--- src/rtl/vga_timing_gen.sv ---
// Parametrised VGA raster timing generator: pixel-clock enable, h/v counters,
// sync/display decode with a pix_ce-clocked delay line matching the pixel source latency.
module vga_timing_gen #(
    parameter int CLK_DIV    = 4,
    parameter int H_ACTIVE   = 640,
    parameter int H_FP       = 16,
    parameter int H_SYNC     = 96,
    parameter int H_BP       = 48,
    parameter int V_ACTIVE   = 480,
    parameter int V_FP       = 10,
    parameter int V_SYNC     = 2,
    parameter int V_BP       = 33,
    parameter bit HS_POL     = 1'b0,
    parameter bit VS_POL     = 1'b0,
    parameter int PIPE_DELAY = 2,
    parameter int COORD_W    = 12
) (
    input  logic               clk,
    input  logic               rst_n,
    input  logic               enable,
    output logic               pix_ce,
    output logic               hsync,
    output logic               vsync,
    output logic               display_en,
    output logic [COORD_W-1:0] x,
    output logic [COORD_W-1:0] y,
    output logic               line_start,
    output logic               frame_start,
    output logic               vblank,
    output logic [15:0]        frame_cnt
);

    localparam int H_TOTAL = H_ACTIVE + H_FP + H_SYNC + H_BP;
    localparam int V_TOTAL = V_ACTIVE + V_FP + V_SYNC + V_BP;
    localparam int DIV_W   = (CLK_DIV > 1) ? $clog2(CLK_DIV) : 1;
    localparam int unsigned PD = PIPE_DELAY;

    localparam logic [DIV_W-1:0]   DIV_LAST = DIV_W'(CLK_DIV - 1);
    localparam logic [COORD_W-1:0] H_LAST   = COORD_W'(H_TOTAL - 1);
    localparam logic [COORD_W-1:0] V_LAST   = COORD_W'(V_TOTAL - 1);
    localparam logic [COORD_W-1:0] H_ACT    = COORD_W'(H_ACTIVE);
    localparam logic [COORD_W-1:0] V_ACT    = COORD_W'(V_ACTIVE);
    localparam logic [COORD_W-1:0] HS_START = COORD_W'(H_ACTIVE + H_FP);
    localparam logic [COORD_W-1:0] HS_END   = COORD_W'(H_ACTIVE + H_FP + H_SYNC);
    localparam logic [COORD_W-1:0] VS_START = COORD_W'(V_ACTIVE + V_FP);
    localparam logic [COORD_W-1:0] VS_END   = COORD_W'(V_ACTIVE + V_FP + V_SYNC);

    if (CLK_DIV < 1 || PIPE_DELAY < 0 || PIPE_DELAY > 8 ||
        H_ACTIVE < 1 || H_FP < 1 || H_SYNC < 1 || H_BP < 1 ||
        V_ACTIVE < 1 || V_FP < 1 || V_SYNC < 1 || V_BP < 1 ||
        H_TOTAL > (1 << COORD_W) || V_TOTAL > (1 << COORD_W)) begin : g_param_check
        $error("vga_timing_gen: illegal parameter set");
    end

    logic [DIV_W-1:0] div_cnt;
    logic             x_wrap;
    logic             y_wrap;
    logic             line_q;
    logic             frame_q;
    logic             act_raw;
    logic             hs_raw;
    logic             vs_raw;
    logic [2:0]       dly [0:PD];

    // rst_n gating keeps pix_ce low during reset even when CLK_DIV=1
    assign pix_ce = rst_n & enable & (div_cnt == DIV_LAST);
    assign x_wrap = (x == H_LAST);
    assign y_wrap = (y == V_LAST);

    always_ff @(posedge clk or negedge rst_n) begin
        if (!rst_n) begin
            div_cnt <= '0;
        end else if (enable) begin
            div_cnt <= (div_cnt == DIV_LAST) ? '0 : div_cnt + DIV_W'(1);
        end
    end

    always_ff @(posedge clk or negedge rst_n) begin
        if (!rst_n) begin
            x         <= '0;
            y         <= '0;
            frame_cnt <= '0;
            line_q    <= 1'b0;
            frame_q   <= 1'b0;
        end else begin
            line_q  <= pix_ce & x_wrap;
            frame_q <= pix_ce & x_wrap & y_wrap;
            if (pix_ce) begin
                if (x_wrap) begin
                    x <= '0;
                    if (y_wrap) begin
                        y         <= '0;
                        frame_cnt <= frame_cnt + 16'd1;
                    end else begin
                        y <= y + COORD_W'(1);
                    end
                end else begin
                    x <= x + COORD_W'(1);
                end
            end
        end
    end

    assign act_raw = (x < H_ACT) && (y < V_ACT);
    assign hs_raw  = (x >= HS_START) && (x < HS_END);
    assign vs_raw  = (y >= VS_START) && (y < VS_END);

    // {act,hs,vs}; stage PD drives the outputs, so total latency is PD+1 ticks
    always_ff @(posedge clk or negedge rst_n) begin
        if (!rst_n) begin
            for (int unsigned i = 0; i <= PD; i++) dly[i] <= '0;
        end else if (pix_ce) begin
            dly[0] <= {act_raw, hs_raw, vs_raw};
            for (int unsigned i = 1; i <= PD; i++) dly[i] <= dly[i-1];
        end
    end

    assign display_en  = dly[PD][2];
    assign hsync       = dly[PD][1] ? HS_POL : ~HS_POL;
    assign vsync       = dly[PD][0] ? VS_POL : ~VS_POL;
    assign vblank      = (y >= V_ACT);
    assign line_start  = line_q & enable;
    assign frame_start = frame_q & enable;

endmodule

--- config.mk ---
export PLATFORM = ihp-sg13g2
export DESIGN_NAME = vga_timing_gen
export DESIGN_NICKNAME = d
export VERILOG_FILES = /design/src/rtl/vga_timing_gen.sv
export SDC_FILE = /design/constraint.sdc
export NUM_CORES = 1
export LEC_CHECK = 0
export BUFFER_PORTS_ARGS = -buffer_cell sg13g2_buf_4
export CORE_UTILIZATION = 45
export CTS_CLUSTER_SIZE = 4
export DETAILED_ROUTE_END_ITERATION = 10
export PLACE_DENSITY = 0.76
export SLEW_MARGIN = 20
export SYNTH_ARGS = -nofsm -noshare
export SYNTH_HDL_FRONTEND = slang
export SYNTH_SLANG_ARGS = --single-unit
export TNS_END_PERCENT = 10
--- constraint.sdc ---
create_clock -name clk -period 1.3 [get_ports clk]
set_clock_uncertainty 0.15 [all_clocks]
set_input_delay 0.195 -clock clk [delete_from_list [all_inputs] [get_ports clk]]
set_output_delay 0.195 -clock clk [all_outputs]
set_load 0.05 [all_outputs]
--- ihp-sg13g2_excerpts/config.mk ---
# Excerpt of ihp-sg13g2/config.mk
# A value set with ?= is a default, which the design's own settings replace.
export DONT_USE_CELLS += \
sg13g2_lgcp_1 \
sg13g2_sighold \
sg13g2_slgcp_1 \
sg13g2_dfrbp_2
export IO_PLACER_V ?= Metal2
export IO_PLACER_H ?= Metal3
export CORE_MARGIN ?= 17.5
export PLACE_DENSITY ?= 0.65
export MIN_ROUTING_LAYER    ?= Metal2
export MAX_ROUTING_LAYER    ?= Metal5
--- ihp-sg13g2_excerpts/tech.lef ---
# Excerpt of ihp-sg13g2/lef/sg13g2_tech.lef
LAYER Metal1
  TYPE ROUTING ;
  DIRECTION HORIZONTAL ;
  PITCH 0.42 ;
  WIDTH 0.16 ;
END Metal1
LAYER Metal2
  TYPE ROUTING ;
  DIRECTION VERTICAL ;
  PITCH 0.48 ;
  WIDTH 0.20 ;
END Metal2
LAYER Metal3
  TYPE ROUTING ;
  DIRECTION HORIZONTAL ;
  PITCH 0.42 ;
  WIDTH 0.20 ;
END Metal3
LAYER Metal4
  TYPE ROUTING ;
  DIRECTION VERTICAL ;
  PITCH 0.48 ;
  WIDTH 0.20 ;
END Metal4
LAYER Metal5
  TYPE ROUTING ;
  DIRECTION HORIZONTAL ;
  PITCH 0.42 ;
  WIDTH 0.20 ;
END Metal5
# Excerpt of ihp-sg13g2/lef/sg13g2_stdcell.lef
SITE CoreSite
  CLASS CORE ;
  SIZE 0.48 BY 3.78 ;
END CoreSite
--- ihp-sg13g2_excerpts/setRC.tcl ---
# Excerpt of ihp-sg13g2/setRC.tcl
# kohm/um and pF/um, for estimates until the routed wires are extracted.
set_layer_rc -layer Metal2 -resistance 2.53519E-03 -capacitance 1.69121E-04
set_layer_rc -layer Metal3 -resistance 1.54329E-03 -capacitance 1.82832E-04
set_layer_rc -layer Metal4 -resistance 6.31424E-04 -capacitance 1.66454E-04
set_layer_rc -layer Metal5 -resistance 6.84051E-04 -capacitance 8.57431E-05
set_wire_rc -signal -resistance 2.07259E-03 -capacitance 1.73072E-04
set_wire_rc -clock -resistance 2.48603E-03 -capacitance 1.44812E-04
--- ihp-sg13g2_excerpts/cells.lib ---
/* Excerpt of the cell library that the flow read, with its values unchanged. It holds, for a
   selection of cell families, the type with the most instances after synthesis. Some cells of the
   worst setup path after synthesis are included. Some of that path's arcs have their delay table,
   with only the index points near the path's slews and loads. Of an arc's conditions, only those
   that set its delay on the path are kept. Everything else is left out. */
/* ihp-sg13g2/lib/sg13g2_stdcell_typ_1p20V_25C.lib */
library (sg13g2_stdcell_typ_1p20V_25C) {
  delay_model : table_lookup;
  capacitive_load_unit (1,pf);
  leakage_power_unit : "1pW";
  time_unit : "1ns";
  voltage_unit : "1V";
  input_threshold_pct_fall : 50;
  input_threshold_pct_rise : 50;
  nom_temperature : 25;
  nom_voltage : 1.2;
  output_threshold_pct_fall : 50;
  output_threshold_pct_rise : 50;
  slew_lower_threshold_pct_fall : 20;
  slew_lower_threshold_pct_rise : 20;
  slew_upper_threshold_pct_fall : 80;
  slew_upper_threshold_pct_rise : 80;
  operating_conditions (sg13g2_stdcell_typ_1p20V_25C) {
    process : 1;
    temperature : 25;
    voltage : 1.2;
  }
  lu_table_template (TIMING_DELAY_7x7ds1) {
    variable_1 : input_net_transition;
    variable_2 : total_output_net_capacitance;
  }
  cell (sg13g2_and4_1) {
    area : 14.5152;
    pin (X) {
      direction : "output";
      function : "(A*B*C*D)";
      timing () {
        related_pin : "C";
        timing_sense : positive_unate;
        timing_type : combinational;
        cell_rise (TIMING_DELAY_7x7ds1) {
          index_1 ("0.0186, 0.0966, 0.174");
          index_2 ("0.001, 0.0234, 0.039");
          values ( \
            "0.135677, 0.218892, 0.264012", \
            "0.163985, 0.247489, 0.292928", \
            "0.185561, 0.270213, 0.315775" \
          );
        }
      }
      timing () {
        related_pin : "D";
        timing_sense : positive_unate;
        timing_type : combinational;
        cell_rise (TIMING_DELAY_7x7ds1) {
          index_1 ("0.0186, 0.0966, 0.174, 0.3294");
          index_2 ("0.001, 0.0234");
          values ( \
            "0.139669, 0.222515", \
            "0.167619, 0.250848", \
            "0.188147, 0.272422", \
            "0.219707, 0.306693" \
          );
        }
      }
    }
    pin (A) {
      direction : "input";
      capacitance : 0.00236977;
      rise_capacitance : 0.0023564;
      fall_capacitance : 0.00238314;
    }
    pin (B) {
      direction : "input";
      capacitance : 0.00249579;
      rise_capacitance : 0.00253026;
      fall_capacitance : 0.00246131;
    }
    pin (C) {
      direction : "input";
      capacitance : 0.00249119;
      rise_capacitance : 0.00253497;
      fall_capacitance : 0.00244741;
    }
    pin (D) {
      direction : "input";
      capacitance : 0.00249915;
      rise_capacitance : 0.00255237;
      fall_capacitance : 0.00244592;
    }
  }
  cell (sg13g2_buf_2) {
    area : 9.072;
    pin (X) {
      direction : "output";
      function : "A";
      timing () {
        related_pin : "A";
        timing_sense : positive_unate;
        timing_type : combinational;
        cell_rise (TIMING_DELAY_7x7ds1) {
          index_1 ("0.0186, 0.0966");
          index_2 ("0.001, 0.0468");
          values ( \
            "0.0560683, 0.126202", \
            "0.0935084, 0.164723" \
          );
        }
      }
    }
    pin (A) {
      direction : "input";
      capacitance : 0.00261926;
      rise_capacitance : 0.002663;
      fall_capacitance : 0.00257552;
    }
  }
  cell (sg13g2_buf_8) {
    area : 23.5872;
    pin (X) {
      direction : "output";
      function : "A";
      timing () {
        related_pin : "A";
        timing_sense : positive_unate;
        timing_type : combinational;
        cell_rise (TIMING_DELAY_7x7ds1) {
          index_1 ("0.0186, 0.0966");
          index_2 ("0.001, 0.1872");
          values ( \
            "0.0558704, 0.128711", \
            "0.0936785, 0.167695" \
          );
        }
      }
    }
    pin (A) {
      direction : "input";
      capacitance : 0.00856578;
      rise_capacitance : 0.00870885;
      fall_capacitance : 0.00842272;
    }
  }
  cell (sg13g2_dfrbpq_1) {
    area : 48.9888;
    cell_leakage_power : 510.516;
    pin (Q) {
      direction : "output";
      function : "IQ";
      timing () {
        related_pin : "CLK";
        timing_sense : non_unate;
        timing_type : rising_edge;
        cell_rise (TIMING_DELAY_7x7ds1) {
          index_1 ("0.0186, 0.0966");
          index_2 ("0.0648, 0.108");
          values ( \
            "0.336742, 0.456284", \
            "0.374646, 0.494267" \
          );
        }
      }
    }
    pin (CLK) {
      direction : "input";
      capacitance : 0.00276968;
      rise_capacitance : 0.00296935;
      fall_capacitance : 0.00253673;
    }
    pin (D) {
      direction : "input";
      capacitance : 0.00141962;
      rise_capacitance : 0.00140953;
      fall_capacitance : 0.00142972;
    }
    pin (RESET_B) {
      direction : "input";
      capacitance : 0.00508666;
      rise_capacitance : 0.00509659;
      fall_capacitance : 0.00507838;
    }
    ff (IQ,IQN) {
      clear : "RESET_B'";
      clocked_on : "CLK";
      next_state : "D";
    }
  }
  cell (sg13g2_nand2_1) {
    area : 7.2576;
    cell_leakage_power : 81.2456;
    pin (Y) {
      direction : "output";
      function : "!(A*B)";
    }
    pin (A) {
      direction : "input";
      capacitance : 0.00288593;
      rise_capacitance : 0.00292764;
      fall_capacitance : 0.00284422;
    }
    pin (B) {
      direction : "input";
      capacitance : 0.00297812;
      rise_capacitance : 0.00309603;
      fall_capacitance : 0.0028602;
    }
  }
  cell (sg13g2_nand3_1) {
    area : 9.072;
    pin (Y) {
      direction : "output";
      function : "!(A*B*C)";
      timing () {
        related_pin : "B";
        timing_sense : negative_unate;
        timing_type : combinational;
        cell_fall (TIMING_DELAY_7x7ds1) {
          index_1 ("0.0186, 0.0966, 0.174");
          index_2 ("0.001, 0.0234, 0.039");
          values ( \
            "0.0533148, 0.188643, 0.281644", \
            "0.0793009, 0.223065, 0.316535", \
            "0.0964369, 0.254611, 0.349713" \
          );
        }
      }
    }
    pin (A) {
      direction : "input";
      capacitance : 0.00287977;
      rise_capacitance : 0.00291574;
      fall_capacitance : 0.0028438;
    }
    pin (B) {
      direction : "input";
      capacitance : 0.00300949;
      rise_capacitance : 0.00311491;
      fall_capacitance : 0.00290407;
    }
    pin (C) {
      direction : "input";
      capacitance : 0.00297917;
      rise_capacitance : 0.00310025;
      fall_capacitance : 0.00285809;
    }
  }
  cell (sg13g2_nor2_1) {
    area : 7.2576;
    cell_leakage_power : 82.9235;
    pin (Y) {
      direction : "output";
      function : "!(A+B)";
    }
    pin (A) {
      direction : "input";
      capacitance : 0.00304068;
      rise_capacitance : 0.00301218;
      fall_capacitance : 0.00306918;
    }
    pin (B) {
      direction : "input";
      capacitance : 0.00291906;
      rise_capacitance : 0.00299277;
      fall_capacitance : 0.00284534;
    }
  }
  cell (sg13g2_xnor2_1) {
    area : 14.5152;
    cell_leakage_power : 194.767;
    pin (Y) {
      direction : "output";
      function : "!(A^B)";
      timing () {
        related_pin : "B";
        timing_sense : positive_unate;
        timing_type : combinational;
        when : "A";
        cell_fall (TIMING_DELAY_7x7ds1) {
          index_1 ("0.0966, 0.174, 0.3294");
          index_2 ("0.001, 0.0234, 0.039");
          values ( \
            "0.103958, 0.197621, 0.261463", \
            "0.124748, 0.219568, 0.283388", \
            "0.154555, 0.252014, 0.315671" \
          );
        }
      }
    }
    pin (A) {
      direction : "input";
      capacitance : 0.00562179;
      rise_capacitance : 0.00565498;
      fall_capacitance : 0.0055886;
    }
    pin (B) {
      direction : "input";
      capacitance : 0.00508831;
      rise_capacitance : 0.00510961;
      fall_capacitance : 0.00506701;
    }
  }
}
**After elaboration in Yosys (flattened, before gate mapping)**

Cells that the tools add are included.

- Magnitude comparators: 7
- Muxes and demuxes: 5
- $add $sub $neg: 4
- Equality and inequality tests: 3
- Bitwise gates (word level): 6
- Reduce and logical (&&, ||, !) cells: 5

Operators by type and width:

| cell | number |
|---|---|
| 12-bit by 1-bit adder with 12-bit output, second input constant | 2 |
| 12-bit by 10-bit == test with 1-bit output, second input constant | 2 |
| 12-bit by 9-bit greater-or-equal comparator with 1-bit output, second input constant | 2 |
| 12-bit by 10-bit less-than comparator with 1-bit output, second input constant | 2 |
| 12-bit by 9-bit less-than comparator with 1-bit output, second input constant | 2 |
| 12-bit 2-to-1 mux | 2 |
| 16-bit by 1-bit adder with 16-bit output, second input constant | 1 |
| 12-bit by 10-bit greater-or-equal comparator with 1-bit output, second input constant | 1 |
| 1-bit bitwise AND | 6 |
| 1-bit logical AND | 3 |
| 3-bit AND reduction | 1 |
| 2-bit by 1-bit adder with 2-bit output, second input constant | 1 |
| 2-bit == test, second input constant | 1 |
| 1-bit 2-to-1 mux | 2 |
| 2-bit 2-to-1 mux | 1 |
| 2-bit AND reduction | 1 |

- Logic and storage cells: 39
- Input port bits: 3
- Register bits: 53
- Output and inout bits: 47

**Logic depth before layout (Yosys ltp)**

- Word-level depth: 4
- Depth in mapped cells: 8
- Gate-level depth less buffers: 5

**Worst setup path before layout**

OpenSTA, ideal clock, no wires.

- Path kind: register to register
- Start point: register x[9]
- End point: register frame_cnt[11]
- Cell stages (with the launch flop): 8
- Arrival: 1.273 ns
- Required time: 1.020 ns
- Clock period less this slack: 1.553 ns
- Buffers on the path: 2
- Setup time: 0.130 ns
- Setup slack: -0.253 ns
- Cell sequence: dfrbpq_1 -> and4_1 -> and4_1 -> and4_1 -> buf_2 -> buf_8 -> nand3_1 -> xnor2_1

- Longest elaborated chain between the ends: 2

RTL lines:

| element | line | source |
|---|---|---|
| from (decl) | 25 | `output logic [COORD_W-1:0] x,` |
| from (signal assigned) | 98 | `x <= x + COORD_W'(1);` |
| 12-bit by 10-bit == test with 1-bit output | 67 | `assign x_wrap = (x == H_LAST);` |
| 3-bit AND reduction (no source line) | -- |  |
| to (signal assigned) | 93 | `frame_cnt <= frame_cnt + 16'd1;` |
| to (decl) | 30 | `output logic [15:0] frame_cnt` |

Every way passes these cells.
A chain may end at the register's enable or synchronous reset.

**Final worst setup path**

- Start point: register div_cnt[1]
- End point: register frame_cnt[9]

- Longest elaborated chain between the ends: 3

RTL lines:

| element | line | source |
|---|---|---|
| from (decl) | 55 | `logic [DIV_W-1:0] div_cnt;` |
| from (signal assigned) | 74 | `div_cnt <= (div_cnt == DIV_LAST) ? '0 : div_cnt + DIV_W'(1);` |
| 2-bit == test | 66 | `assign pix_ce = rst_n & enable & (div_cnt == DIV_LAST);` |
| 1-bit bitwise AND | 66 |  |
| 3-bit AND reduction (no source line) | -- |  |

Every way passes these cells.

**Use of the excerpt's cells after synthesis**

Instances and area:

| cell type | number | area (sq um) |
|---|---|---|
| dfrbpq_1 | 53 | 2596.4 |
| xnor2_1 | 34 | 493.5 |
| nand2_1 | 20 | 145.2 |
| nor2_1 | 15 | 108.9 |
| nand3_1 | 12 | 108.9 |
| and4_1 | 6 | 87.1 |
| buf_8 | 2 | 47.2 |
| buf_2 | 1 | 9.1 |
| other types (19) | 79 | 874.5 |
| all cells | 222 | 4470.7 |

**Cell delays on the worst setup path before layout**

OpenSTA, ideal clock, no wires.

- Path kind: register to register
- Launch clock arrival: 0.0000 ns

Arc by arc:

| cell type | arc | edges | input transition (ns) | output load (pF) | cell delay (ns) | arrival at the output (ns) |
|---|---|---|---|---|---|---|
| dfrbpq_1 | CLK->Q | rise->rise | 0.0000 | 0.0736 | 0.3520 | 0.3520 |
| and4_1 | D->X | rise->rise | 0.3043 | 0.0026 | 0.2206 | 0.5726 |
| and4_1 | D->X | rise->rise | 0.0437 | 0.0057 | 0.1659 | 0.7386 |
| and4_1 | C->X | rise->rise | 0.0555 | 0.0027 | 0.1552 | 0.8938 |
| buf_2 | A->X | rise->rise | 0.0388 | 0.0239 | 0.1010 | 0.9948 |
| buf_8 | A->X | rise->rise | 0.0600 | 0.0320 | 0.0882 | 1.0829 |
| nand3_1 | B->Y | rise->fall | 0.0311 | 0.0051 | 0.0823 | 1.1652 |
| xnor2_1 | B->Y | fall->fall | 0.1039 | 0.0014 | 0.1077 | 1.2729 |

- Arrival: 1.2729 ns
- Required time: 1.0204 ns
- Setup slack: -0.2525 ns

==> metrics.cfg <==
[run_status]
run_status = complete, but fails checks
violations = setup timing

[grt]
grt_usage = 0.0669
grt-ovfl-total = 0
antenna_found_initial = 0
grt_util_metal2 = 0.174
grt_max_degree = 9
metal4_usage = 0
first_global_vias = 2060
grt.busiest_layer = Metal2
grt_pass1_wl_microns = 13300
grt_use_metal3 = 0.102

[critical_path]
cp.arrival_ps = 1360
path_class = reg2reg
worst_setup_path_start_kind = register
cp_max_fo = 7
cp-end-kind = register
worst_ep_required_time_ps = 1260
r2r_cells = 8

[cts]
cts-buffers-inserted = 9
cts_root_buf = buf_4
ctsHoldBuffers = 0
htree_levels = 3
cts_tree = done
clock_sinks = 53
clk_latency_ps = 240
path_clk_slew_ps = 50
clk_path_buf_depth = 2

[hold_path]
hold_class = in2reg
hold_depth = 3

[floorplanning]
coreArea_sq_um = 9390
taps = 0
die_h_microns = 135
ioPinCount = 50
die_area_sq_um = 18100
initial_core_util = 0.476
dieWidth_microns = 135
row_count = 25

[layout]
layout_commonest_cell = buf_1
final_nets = 355
synthToLayoutAreaGrowth_pct = 35.1
final_cell_mix = 60 x buf_1, 57 x buf_4, 34 x xnor2_1, 33 x dfrbpq_1, 20 x dfrbpq_2
fin_util = 0.643
drive_above_1_share = 0.314
stdcell_count = 357
antenna_cells = 0

[timing]
max_slew_margin = 0.905
setup_violations = 29
final_hold_viol_count = 0
holdWs_ps = 57.6
fmax_mhz = 718
timing.final.ws_setup_ps = -92.9
finalMaxSlewViolations = 0
tns_ps = -1290
rsz0062_at_grt = true
min_period_ps = 1390
tightest_slew_ps = 238
drv_fanout = 0
finalCritPeriodShare = 1.07

[synthesis]
syn_nets = 225
syn-cell-area_sq_um = 4470
synthCells = 222
netlist-cell-type-count = 27
synth.avg_cell_area_sq_um = 20.1
ys_warn_count = 1
synth-seq-cells = 53
synth-seq-area-share = 0.581

[pwr]
ir_drop_mv = 4.96
power_density_nw_per_um2 = 575
power.leakage_nw = 247

[placed_design]
placed_cells = 324
place.gp.congestion = 0.488
port_buffers = 49
dp_hpwl_microns = 6520

[drt]
vias_per_cell = 5.46
antenna_left = 0
drc = 0
routed-via-count = 1948
drt_first_pass_iters = 4
wirelength_microns = 8430
wl_per_cell_microns = 23.6
drtIter0Drc = 84

[run]
cap_violations = 0

worst paths after layout:
path	slack (ps)	endpoint	start
min in group asynchronous	170	x[3]	rst_n
max	-90	frame_cnt[9]	div_cnt[1]
min reg2reg	130	dly[0]	dly[3]
max reg2reg	-90	frame_cnt[9]	div_cnt[1]
min	60	div_cnt[0]	enable
max in group asynchronous	100	y[11]	rst_n
Yosys cell counts:
cell type  number  area, sq um
a21o_1          3         38.1
a21oi_1         1         9.07
and2_1         11         99.8
and3_1          7         88.9
and4_1          6         87.1
buf_1           2         14.5
buf_2           1         9.07
buf_4           1         14.5
buf_8           2         47.2
dfrbpq_1       53         2600
inv_1           9         49.0
mux2_1          6          109
nand2_1        20          145
nand3_1        12          109
nand4_1        15          163
nor2_1         15          109
nor2b_1         3         27.2
nor3_1          2         18.1
nor3_2          1         16.3
nor4_1          2         21.8
nor4_2          2         43.5
o21ai_1         6         54.4
or2_1           1         9.07
or2_2           1         10.9
or4_1           1         14.5
xnor2_1        34          494
xor2_1          5         72.6
what timing repair did:
item	CTS	global route
pin swaps	15	5
setup buffers	13	4
resized for setup	16	11
gates cloned	0	0
setup endpoints to repair	34	34
sequential cells by signal, summed over array words and instances, names as in the netlist:
name / flops
frame_cnt: 16
x: 12
y: 12
dly: 8
div_cnt: 2
display_en: 1
frame_q: 1
line_q: 1
report_power, final:
part | internal [mW] | total [mW] | switching, mW
combinational | 0.172 | 0.431 | 0.259
sequential | 2.34 | 2.39 | 0.0491
clock | 0.297 | 0.658 | 0.361
total | 2.81 | 3.48 | 0.669
kinds of logic after synthesis:
family                 Yosys count  share of synthesized area
AO/OA/AOI/OAI                   10                     0.0227
XOR/XNOR                        39                      0.127
buffers and inverters           15                     0.0300
flip-flops                      53                      0.581
multiplexers                     6                     0.0244
AND/OR/NAND/NOR                 99                      0.216
cell type report:
type | instances | area, sq um
fill | 484 | 3350
inverter | 9 | 50.8
multi-input combinational | 154 | 1780
sequential | 53 | 2630
clock buffer | 13 | 160
clock inverter | 3 | 16.3
timing repair buffer | 125 | 1400
stage by stage:
step	power (mW)	setup WS [ps]	instance area, sq um
floorplan	2.63	-75.8	4540
global placement	2.82	-183	5650
detailed placement	2.83	-217	5650
CTS	3.49	-100	5980
global route	3.59	-179	6040
finish	3.48	-92.9	6040
layer usage:
layer	vias to the layer above	wire [microns]
Metal5	-	0
Metal1	1067	-
Metal2	861	4750
Metal4	0	69
Metal3	20	3620
worst max-delay path: stages, from the launching register on:
cell,delay [ps]
dfrbpq_2,210
nand4_1,120
buf_4,110
nor4_2,110
and4_1,210
buf_8,100
buf_16,70
nand3_1,80
xnor2_1,120
Note: power is estimated with default switching activity, not from simulation.
